$ cat src/rtl/alu_sequencer.sv
// alu_sequencer
//   Issues one register-file command at a time to an external combinational
//   8-bit ALU and returns the result through a valid/ready response port.
//   A 4-entry x 8-bit register file supplies operand A and, unless the
//   immediate is selected, operand B. The same register file receives the
//   result on write-back.
//
// Ports
//   clk, rst                     clock, asynchronous active-high reset
//   cmd_valid / cmd_ready        command handshake
//   cmd_op, cmd_srca, cmd_srcb,
//   cmd_dst, cmd_use_imm, cmd_imm command fields
//   alu_a, alu_b, alu_opcode     registered operands/opcode to the ALU
//   alu_out                      combinational ALU result
//   rsp_valid / rsp_ready        response handshake
//   rsp_data, rsp_zero, rsp_err  response payload
//
// Parameter
//   REG_INIT  reset value of every register-file entry
//
// Build option
//   ALU_SEQ_ILLEGAL_CHECK_EN  when defined, opcode 3'b111 is treated as
//   illegal: no write-back, rsp_data = 0, rsp_err = 1. When undefined,
//   rsp_err is tied low and 3'b111 is written back like any other opcode.
//
// state | meaning
// IDLE  | waiting for a command, cmd_ready high
// EXEC  | operands held on the ALU, write-back on the next edge
// RESP  | response held until rsp_ready
module alu_sequencer #(
  parameter logic [7:0] REG_INIT = 8'h00
) (
  input  logic       clk,
  input  logic       rst,
  input  logic       cmd_valid,
  output logic       cmd_ready,
  input  logic [2:0] cmd_op,
  input  logic [1:0] cmd_srca,
  input  logic [1:0] cmd_srcb,
  input  logic [1:0] cmd_dst,
  input  logic       cmd_use_imm,
  input  logic [7:0] cmd_imm,
  output logic [7:0] alu_a,
  output logic [7:0] alu_b,
  output logic [2:0] alu_opcode,
  input  logic [7:0] alu_out,
  output logic       rsp_valid,
  input  logic       rsp_ready,
  output logic [7:0] rsp_data,
  output logic       rsp_zero,
  output logic       rsp_err
);

  typedef enum logic [1:0] {
    IDLE = 2'd0,
    EXEC = 2'd1,
    RESP = 2'd2
  } state_t;

  state_t     state_q, state_d;
  logic [7:0] rf_q [4];
  logic [7:0] rf_d [4];
  logic [7:0] alu_a_q, alu_a_d;
  logic [7:0] alu_b_q, alu_b_d;
  logic [2:0] alu_op_q, alu_op_d;
  logic [1:0] dst_q, dst_d;
  logic [7:0] rsp_data_q, rsp_data_d;

`ifdef ALU_SEQ_ILLEGAL_CHECK_EN
  logic rsp_err_q, rsp_err_d;
`endif

  // Gated by rst so no command can be taken while reset is still asserted.
  assign cmd_ready  = (state_q == IDLE) && !rst;
  assign rsp_valid  = (state_q == RESP);
  assign alu_a      = alu_a_q;
  assign alu_b      = alu_b_q;
  assign alu_opcode = alu_op_q;
  assign rsp_data   = rsp_data_q;
  assign rsp_zero   = (rsp_data_q == 8'h00);

`ifdef ALU_SEQ_ILLEGAL_CHECK_EN
  assign rsp_err = rsp_err_q;
`else
  assign rsp_err = 1'b0;
`endif

  always_comb begin
    state_d    = state_q;
    rf_d       = rf_q;
    alu_a_d    = alu_a_q;
    alu_b_d    = alu_b_q;
    alu_op_d   = alu_op_q;
    dst_d      = dst_q;
    rsp_data_d = rsp_data_q;
`ifdef ALU_SEQ_ILLEGAL_CHECK_EN
    rsp_err_d  = rsp_err_q;
`endif

    case (state_q)
      IDLE: begin
        if (cmd_valid && cmd_ready) begin
          alu_a_d  = rf_q[cmd_srca];
          alu_b_d  = cmd_use_imm ? cmd_imm : rf_q[cmd_srcb];
          alu_op_d = cmd_op;
          dst_d    = cmd_dst;
          state_d  = EXEC;
        end
      end
      EXEC: begin
        // Operands were captured at accept, so a source equal to the
        // destination naturally reads the pre-write value.
`ifdef ALU_SEQ_ILLEGAL_CHECK_EN
        if (alu_op_q == 3'b111) begin
          rsp_data_d = 8'h00;
          rsp_err_d  = 1'b1;
        end else begin
          rf_d[dst_q] = alu_out;
          rsp_data_d  = alu_out;
          rsp_err_d   = 1'b0;
        end
`else
        rf_d[dst_q] = alu_out;
        rsp_data_d  = alu_out;
`endif
        state_d = RESP;
      end
      RESP: begin
        if (rsp_ready) begin
          state_d = IDLE;
        end
      end
      default: state_d = IDLE;
    endcase
  end

  always_ff @(posedge clk or posedge rst) begin
    if (rst) begin
      state_q    <= IDLE;
      rf_q       <= '{default: REG_INIT};
      alu_a_q    <= 8'h00;
      alu_b_q    <= 8'h00;
      alu_op_q   <= 3'b000;
      dst_q      <= 2'd0;
      rsp_data_q <= 8'h00;
`ifdef ALU_SEQ_ILLEGAL_CHECK_EN
      rsp_err_q  <= 1'b0;
`endif
    end else begin
      state_q    <= state_d;
      rf_q       <= rf_d;
      alu_a_q    <= alu_a_d;
      alu_b_q    <= alu_b_d;
      alu_op_q   <= alu_op_d;
      dst_q      <= dst_d;
      rsp_data_q <= rsp_data_d;
`ifdef ALU_SEQ_ILLEGAL_CHECK_EN
      rsp_err_q  <= rsp_err_d;
`endif
    end
  end

endmodule
$ cat config.mk
export PLATFORM = asap7
export DESIGN_NAME = alu_sequencer
export DESIGN_NICKNAME = d
export VERILOG_FILES = /design/src/rtl/alu_sequencer.sv
export SDC_FILE = /design/constraint.sdc
export NUM_CORES = 1
export LEC_CHECK = 0
export ABC_AREA = 0
export BUFFER_PORTS_ARGS = -buffer_cell BUFx2_ASAP7_75t_R
export CORE_MARGIN = 1.5
export CORE_UTILIZATION = 46
export CORNER = TC
export CTS_CLUSTER_SIZE = 10
export DETAILED_ROUTE_END_ITERATION = 10
export HOLD_SLACK_MARGIN = 6.0
export PLACE_DENSITY_LB_ADDON = 0.2
export SETUP_SLACK_MARGIN = 50.0
export SYNTH_ARGS = -nofsm -noshare
export SYNTH_HDL_FRONTEND = slang
export SYNTH_SLANG_ARGS = --single-unit
$ cat constraint.sdc
# times in ps, capacitances in fF
create_clock -name clk -period 670 [get_ports clk]
set_input_delay 201 -clock clk [delete_from_list [all_inputs] [get_ports clk]]
set_output_delay 201 -clock clk [all_outputs]
set_load 0.5 [all_outputs]
==> run metrics, run 1 <==
Die H 13.2 microns; max cap viols 0; port bufs 59; cts repair resizes 0; Internal Power 0.000308 W; Final Hold Fails 0; die area 176 sq um; RSZ-0062 raised after global routing false; GRT Resource Usage Total 6.63%; cell area after synthesis 48.3 sq um; clock power share 14.9%; clock sink count 63; post-CTS setup buffer count 0; Tmin final between 400 and 500 ps; drt total wl approximately 950 microns; Pwr Total 0.000450 W; synth cell count leaders NAND2x1 (66), DFFASRHQNx1 (63), OA21x2 (53), INVx1 (51), OA211x2 (40); Fmax around 2100 MHz; combinational power share between 30% and 40%; Post-synth ARST share 100%; worst min-delay path class reg -> reg; Setup violations, final 0; core area 102 sq um; Iteration-0 DRC Markers ~130; Via Count between 3,000 and 4,000; Root Buffer BUFx2; CP peak stage delay between 20 and 25 ps; Initial Utilization 47.4%; Sequential Area roughly 24 sq um; Synth area leaders DFFASRHQNx1 (49%), NAND2x1 (12%), OA21x2 (11%); Post-Syn Instances 347; CTS Buf Count 9; power share of the sequential group ~48%; register area share after synthesis between 40% and 50%; Leak 35.1 nW; CP endpoint kind primary output; most used cell, CP BUFx2; Synth Flop Type DFFASRHQNx1; DPL Wire Length 697 microns; synthesis-stage register bit count 63; count leader, synth NAND2x1; switching share of power 31.6%; WP data required 469 ps; grt ovf 0; post-synth top area share 49.4%; CTS tree built; status finished clean; Worst EP arrival 270 ps; crit path cell chain BUFx2 > INVx2 > AND3x1 > BUFx2; vias in the first global route ~3,100; Routed wire per std cell 1.78 microns; first-pass detailed-route iteration total 4; CTS clk-pin slew, worst paths 29 ps; largest net degree at the start of global routing between 60 and 70; Filler Cell Count 601; fin nets between 400 and 500; fin crit share 70.3%; worst-margin pin slew around 220 ps; Syn Area/Cell 0.139 sq um; WS Path Type in -> out; htree depth 3; Worst-Skew Late Latency 62 ps; Worst setup SP type input pin; CP max FO 2; Max clock buf depth 2; Peak VDD IR 2.39 mV; Yosys warnings 1; Slew Viols, Final 0; Max-slew headroom 30.5%; Placed Instances between 500 and 600; synth-to-layout area growth 18.2%; fin cells 535; Layout Skew 5.49 ps; footprint of the multi-input gates 20.2 sq um; setup TNS 0 ps; number of vias per cell 6.50; hold buffers post-CTS 0; Post-route DRC 0; Slowest-stage cell, CP AND3x1; Die X-Extent roughly 13 microns; distinct cell type count after synthesis 19; Synth area leader DFFASRHQNx1; Switch Pwr between 0.0001 and 0.00015 W; IO Count approximately 60; Power Density roughly 7900 nW/um^2; antenna viol nets, final 0; GP Congestion 0.545; proportion of layout cells with a drive suffix above 1 between 30% and 40%; row count 37; Antenna Cells 0; global-route wire length before repair 1520 microns
[power groups by stage]
stage | clock [W] | sequential [W] | combinational, W
floorplan | 0 | 0.000214 | 0.000137
global placement | 0 | 0.000219 | 0.000165
detailed placement | 0 | 0.000219 | 0.000168
CTS | 0.0000678 | 0.000216 | 0.000169
global route | 0.0000714 | 0.000219 | 0.000178
finish | 0.0000672 | 0.000216 | 0.000168
[metrics by stage]
stage	hold slack, ps	area (sq um)	worst slack (ps)	util [%]
after global routing	70.2	57.1	196	56.0
final	69.3	57.1	199	56.0
after detailed placement	70.5	55.8	182	54.7
after global placement	70.8	55.8	187	54.7
after CTS	69.4	57.1	199	56.0
after floorplan	69.0	51.0	132	-
[layer usage]
layer  up-vias  routed length [microns]  global-route usage (%)
M1        1311                        -                       -
M2        1913                      403                    16.0
M3         212                      412                    11.4
M4          40                       95                    2.83
M5           0                       37                    2.73
M6           0                        0                       0
M7           -                        0                       0
[kinds of logic after synthesis]
family / synth area share (%)
buf+inv: 8.60
other cells: 0.181
flops: 49.4
compound gates: 22.3
simple gates: 19.5
[path summary, 6_finish.rpt]
kind                              to  slack [ps]  startpoint  depth (start not counted)
min reg2reg                 rf_q[16]          69    rf_q[16]                          2
max reg2reg                 alu_b[0]         262  state_q[0]                          4
min in group asynchronous   rf_q[17]         181         rst                          3
min                         rf_q[16]          69    rf_q[16]                          2
max                        cmd_ready         199         rst                          4
max in group asynchronous   alu_a[7]         418         rst                          3
[critical path: cells and delay by family]
kind / cells / cell delay [ps]
buffers and inverters: 3 / 45
AND/OR/NAND/NOR: 1 / 24
[registers in the layout, summed over array words and instances (netlist names)]
signal      cells
alu_a           8
state_q         2
rsp_data        8
alu_b           8
rf_q           32
alu_opcode      3
dst_q           2
[layout make-up]
cell class	count	area share, %
Timing Repair Buffer	60	7.68
Multi-Input combinational cell	206	35.4
Tap cell	74	3.78
Clock buffer	15	2.32
Tie cell	64	4.90
Inverter	53	4.14
Sequential cell	63	41.8
[layout by cell type (no fill, tap or decap), drive strengths merged]
cell,count
OR3,17
TIELO,1
AND2,1
INV,53
OA211,40
NAND2,66
AND3,1
AND4,1
TIEHI,63
BUF,75
OA21,53
DFFASRHQN,63
AO21,8
OR4,13
OR2,5
AND5,1
No activity file was read; power rests on OpenSTA's default activity.
==> inputs of run 2 (changes only) <==
Settings changed: ABC_AREA 0 to 1.
Clock period 670 ps to 450 ps, I/O delays scaled along.
==> run 2 against run 1 <==
  * Worst setup slack got worse by 110 ps
  * Worst hold slack worse by 14 ps
  * Synthesized cell count is 20% higher
  * Critical path type unchanged
  * Critical endpoint unchanged
==> run metrics, run 2 <==
Slew Viols, Final 0; Syn Area/Cell between 0.1 and 0.15 sq um; CP peak stage delay 40 ps; Peak VDD IR 3.90 mV; worst path bufs/invs 3; Post-synth ARST share 100%; largest net degree at the start of global routing 64; Slowest-stage cell, CP AND3x4; CTS tree built; Post-route DRC 0; htree depth 3; post-CTS setup buffer count 0; register area share after synthesis 42.4%; fin crit share 81.2%; Routed wire per std cell 1.65 microns; Setup violations, final 0; wire length on M3 around 460 microns; first-pass detailed-route iteration total 3; hold path cells 1; Iteration-0 DRC Markers 61; WS Path Type in -> out; number of vias per cell between 5 and 6; row count 40; grt ovf 0; Synth area leaders DFFASRHQNx1 (42%), NAND2x1 (12%), OAI21x1 (11%); Biggest register rf_q; crit path cell chain BUFx2 > INVx4 > AND3x4 > BUFx2; design area 64.6 sq um; distinct cell type count after synthesis 25; top layer in use M5; Via Count 3,540; post-synth top area share between 40 and 50%; CP max FO 10; GRT Resource Usage Total 6.62%; worst min-delay path class reg -> reg; count leader, synth NAND2x1; Pwr Total about 0.0007 W; Placement Cell Area between 60 and 70 sq um; Initial Utilization 47.3%; hold buffers post-CTS 0; IO Count 61; Power Density approximately 11,000 nW/um^2; commonest non-fill, non-tap cell in the layout NAND2x1; die area 198 sq um; r2r endpoint rf_q[29]; M4 wire len 79 microns; max cap viols 0; Die X-Extent 14.1 microns; most used cell, CP BUFx2; Max-slew headroom around 36%; port bufs roughly 60; Leak 39.1 nW; cts repair resizes 0; CP endpoint kind primary output; Synth area leader DFFASRHQNx1; worst-margin pin slew just over 200 ps; Worst Hold End rf_q[28]; RSZ-0062 raised after global routing false; CTS clk-pin slew, worst paths 22 ps; antenna viol nets, final 0; synthesis-stage register bit count between 60 and 70; delay-heaviest family, CP buffers and inverters; Fmax 2740 MHz; cell area after synthesis 56.3 sq um; WP data required 315 ps; core area 119 sq um; Root Buffer BUFx4; flop2flop setup slack 141 ps; drt total wl 1010 microns; CTS Buf Count 9; Largest register FFs 32; Post-Syn Instances around 420; fin nets 556; proportion of layout cells with a drive suffix above 1 20.3%; Worst setup SP type input pin; setup TNS 0 ps; Worst-Skew Late Latency 63 ps; Antenna Cells 0; Synth Flop Type DFFASRHQNx1; final hold slack 55.8 ps; status finished clean; synth cell count leaders NAND2x1 (79), INVx1 (69), DFFASRHQNx1 (63), OAI21x1 (53); wl on M2 442 microns; most frequent cells in the layout NAND2x1 (79), INVx1 (69), DFFASRHQNx1 (63), TIEHIx1 (63), BUFx2 (59); GP Congestion 0.513; R2R cell count 5; Die H 14.1 microns; Layout Skew 3.99 ps; DPL Wire Length 798 microns; Max clock buf depth 2; Yosys warnings 1; global-route wire length before repair 1700 microns; vias in the first global route roughly 3,400; reg2reg start state_q[1]; synth-to-layout area growth 14.8%; clock sink count 63; Worst EP arrival 230 ps; worst hold start rf_q[28]; Tmin final 365 ps; Final Hold Fails 0
[run 2: cell types whose count changed after synthesis, moves of 17 or more]
| cell | change |
|---|---|
| OA21x2 | -45 |
| OR3x1 | -17 |
| OAI21x1 | +53 |
| NOR2x1 | +32 |
| OA211x2 | -40 |
| INVx1 | +18 |
| AOI21x1 | +32 |
[run 2: logic make-up after synthesis]
| group | synth area share (%) |
|---|---|
| AND/OR/NAND/NOR | 24.5 |
| flip-flops | 42.4 |
| AO/OA/AOI/OAI | 21.7 |
| buffers and inverters | 11.2 |
| other | 0.155 |
[run 2: power by group]
part | switching (W) | internal [W] | total (W)
Sequential | 0.0000564 | 0.000253 | 0.000309
Clock | 0.0000668 | 0.0000603 | 0.000127
Combinational | 0.000137 | 0.000108 | 0.000245
[run 2: final cells by class]
type,count,area (sq um)
Sequential cell,63,23.9
Tie cell,64,2.80
Tap cell,80,2.33
Inverter,73,3.28
Clock buffer,11,1.33
Fill cell,674,54.3
Multi-Input combinational cell,254,26.0
Clock inverter,5,0.467
Timing Repair Buffer,61,4.53
[run 2: worst max path at each step]
stage / startpoint / end / slack, ps / cells after the start
floorplan: rst / cmd_ready / 63 / 3
global placement: rst / cmd_ready / 86 / 4
detailed placement: rst / cmd_ready / 85 / 4
CTS: rst / cmd_ready / 85 / 4
global route: state_q[0] / cmd_ready / 82 / 2
finish: rst / cmd_ready / 85 / 4
[run 2: through the flow]
stage	std cells	utilization, %	worst slack, ps
after global routing	611	54.3	81.8
final	611	54.3	84.7
after floorplan	480	-	63.4
after global placement	595	52.8	86.5
after CTS	611	54.3	84.8
after detailed placement	595	52.8	85.3
[run 2: per-layer routing]
metal	vias up	track usage, %
M2	1926	16.0
M4	27	2.61
M1	1435	-
M7	-	0
M5	0	1.77
M3	152	12.2
M6	0	0
==> inputs of run 3 (changes only) <==
Clock period 450 ps to 320 ps, I/O delays scaled along.
==> run 3 against run 2 <==
  * Clock power increased by 38%
  * Worst setup slack got worse by 58 ps
  * Critical path depth is 1 lower
==> run metrics, run 3 (synthesis results as in run 2) <==
Leak ~44 nW; Fmax between 3000 and 4000 MHz; Post-route DRC 0; wire length on M3 517 microns; power share of the sequential group 43.4%; Filler Cell Count 694; Via Count 3,775; Power Density 14,600 nW/um^2; drt total wl about 1100 microns; Setup violations, final 0; M4 wire len 79 microns; CP max FO 3; number of vias per cell 5.91; WP data required between 200 and 250 ps; Die H 14.1 microns; clock sink count between 60 and 70; R2R cell count 8; setup TNS 0 ps; IO Count around 60; clock power share 17.6%; worst hold start cmd_op[1]; Tmin final 294 ps; CP endpoint kind primary output; WS Path Type reg -> out; Worst Hold End alu_opcode[1]; Max clock buf depth 2; core area 119 sq um; first-pass detailed-route iteration total 4; reg2reg start state_q[1]; Max-slew headroom a little under two fifths; combinational power share roughly two fifths; synth-to-layout area growth 20.9%; CTS Buf Count 9; Peak VDD IR 6.21 mV; max cap viols 0; worst min-delay path class in -> reg; vias in the first global route 3,480; Die X-Extent 14.1 microns; Biggest register rf_q; pre-CTS WS between 30 and 40 ps; port bufs 59; CTS clk-pin slew, worst paths 22 ps; Switch Pwr 0.000373 W; switching share of power 37.5%; fin crit share between 90 and 100%; RSZ-0062 raised after global routing true; Internal Power 0.000622 W; Routed wire per std cell 1.68 microns; DPL Wire Length 826 microns; flop2flop setup slack 59 ps; most frequent cells in the layout NAND2x1 (79), INVx1 (63), DFFASRHQNx1 (63), TIEHIx1 (63), OAI21x1 (53); htree depth 3; Final Hold Fails 0; worst-margin pin slew 197 ps; CTS tree built; die area 198 sq um; commonest non-fill, non-tap cell in the layout NAND2x1; Root Buffer BUFx4; Slew Viols, Final 0; GRT Resource Usage Total 6.92%; Final WS setup 26.4 ps; r2r endpoint rf_q[8]; Antenna Cells 0; Layout Skew 4.65 ps; proportion of layout cells with a drive suffix above 1 25.6%; hold path cells 3; Worst setup SP type register; fin nets 584; status finished clean; wl on M2 440 microns; Largest register FFs 32; row count 40; global-route wire length before repair between 1500 and 2000 microns; grt ovf 0; Worst-Skew Late Latency 63 ps; largest net degree at the start of global routing 64; Iteration-0 DRC Markers 117; Initial Utilization a little under half; Worst EP arrival 198 ps; antenna viol nets, final 0; GP Congestion 0.512
==> run 3: what timing repair did <==
action                     4_1_cts  5_1_grt
setup buffers                    9        7
pin swaps                        2        1
resized for setup                7       17
hold buffers                     0        0
setup endpoints to repair        3       21
==> run 3: worst max-delay path: stages, from the launching register on <==
cell and delay (ps):
DFFASRHQNx1 66, AND4x1 33, AND2x2 20, BUFx3 15
==> run 3: area by class of cell <==
type / count / area, sq um / area share, %
Clock inverter: 4 / 0.321 / 0.471
Timing Repair Buffer: 89 / 7.51 / 11.0
Multi-Input combinational cell: 254 / 26.1 / 38.3
Tie cell: 64 / 2.80 / 4.11
Sequential cell: 63 / 23.9 / 35.1
Clock buffer: 12 / 1.40 / 2.06
Inverter: 73 / 3.72 / 5.46
Tap cell: 80 / 2.33 / 3.43
==> run 3: worst max-delay path by stage <==
stage,startpoint,to,depth (start not counted)
final,rsp_data[6],rsp_zero,3
after global placement,rst,cmd_ready,4
after CTS,rsp_data[6],rsp_zero,3
after detailed placement,rst,alu_b[5],7
after floorplan,rst,alu_a[7],7
after global routing,rsp_data[6],rsp_zero,3
==> run 3: routing by layer <==
metal | vias up | global-route usage [%] | part of all wire [%]
M1 | 1491 | - | -
M2 | 2080 | 16.5 | 41
M3 | 166 | 13.1 | 48
M4 | 38 | 2.16 | 7.4
M5 | 0 | 2.28 | 3.4
M6 | 0 | 0 | 0
M7 | - | 0 | 0
==> run 3: through the flow <==
step / hold WS (ps) / cells / instance area, sq um / power (W) / utilization [%]
global placement: 56.5 / 607 / 64.4 / 0.000791 / 54.1
floorplan: 54.8 / 480 / 59.4 / 0.000717 / -
finish: 49.6 / 639 / 68.0 / 0.000996 / 57.2
detailed placement: 57.7 / 607 / 64.4 / 0.000799 / 54.1
global route: 46.5 / 639 / 68.0 / 0.00104 / 57.2
CTS: 48.0 / 632 / 67.2 / 0.000986 / 56.4
==> run 3: power groups by stage <==
| stage | Combinational, W | Clock (W) | Sequential [W] |
|---|---|---|---|
| floorplan | 0.000287 | 0 | 0.000429 |
| global placement | 0.000349 | 0 | 0.000442 |
| detailed placement | 0.000354 | 0 | 0.000445 |
| CTS | 0.000374 | 0.000178 | 0.000434 |
| global route | 0.000413 | 0.000185 | 0.000440 |
| finish | 0.000388 | 0.000175 | 0.000432 |
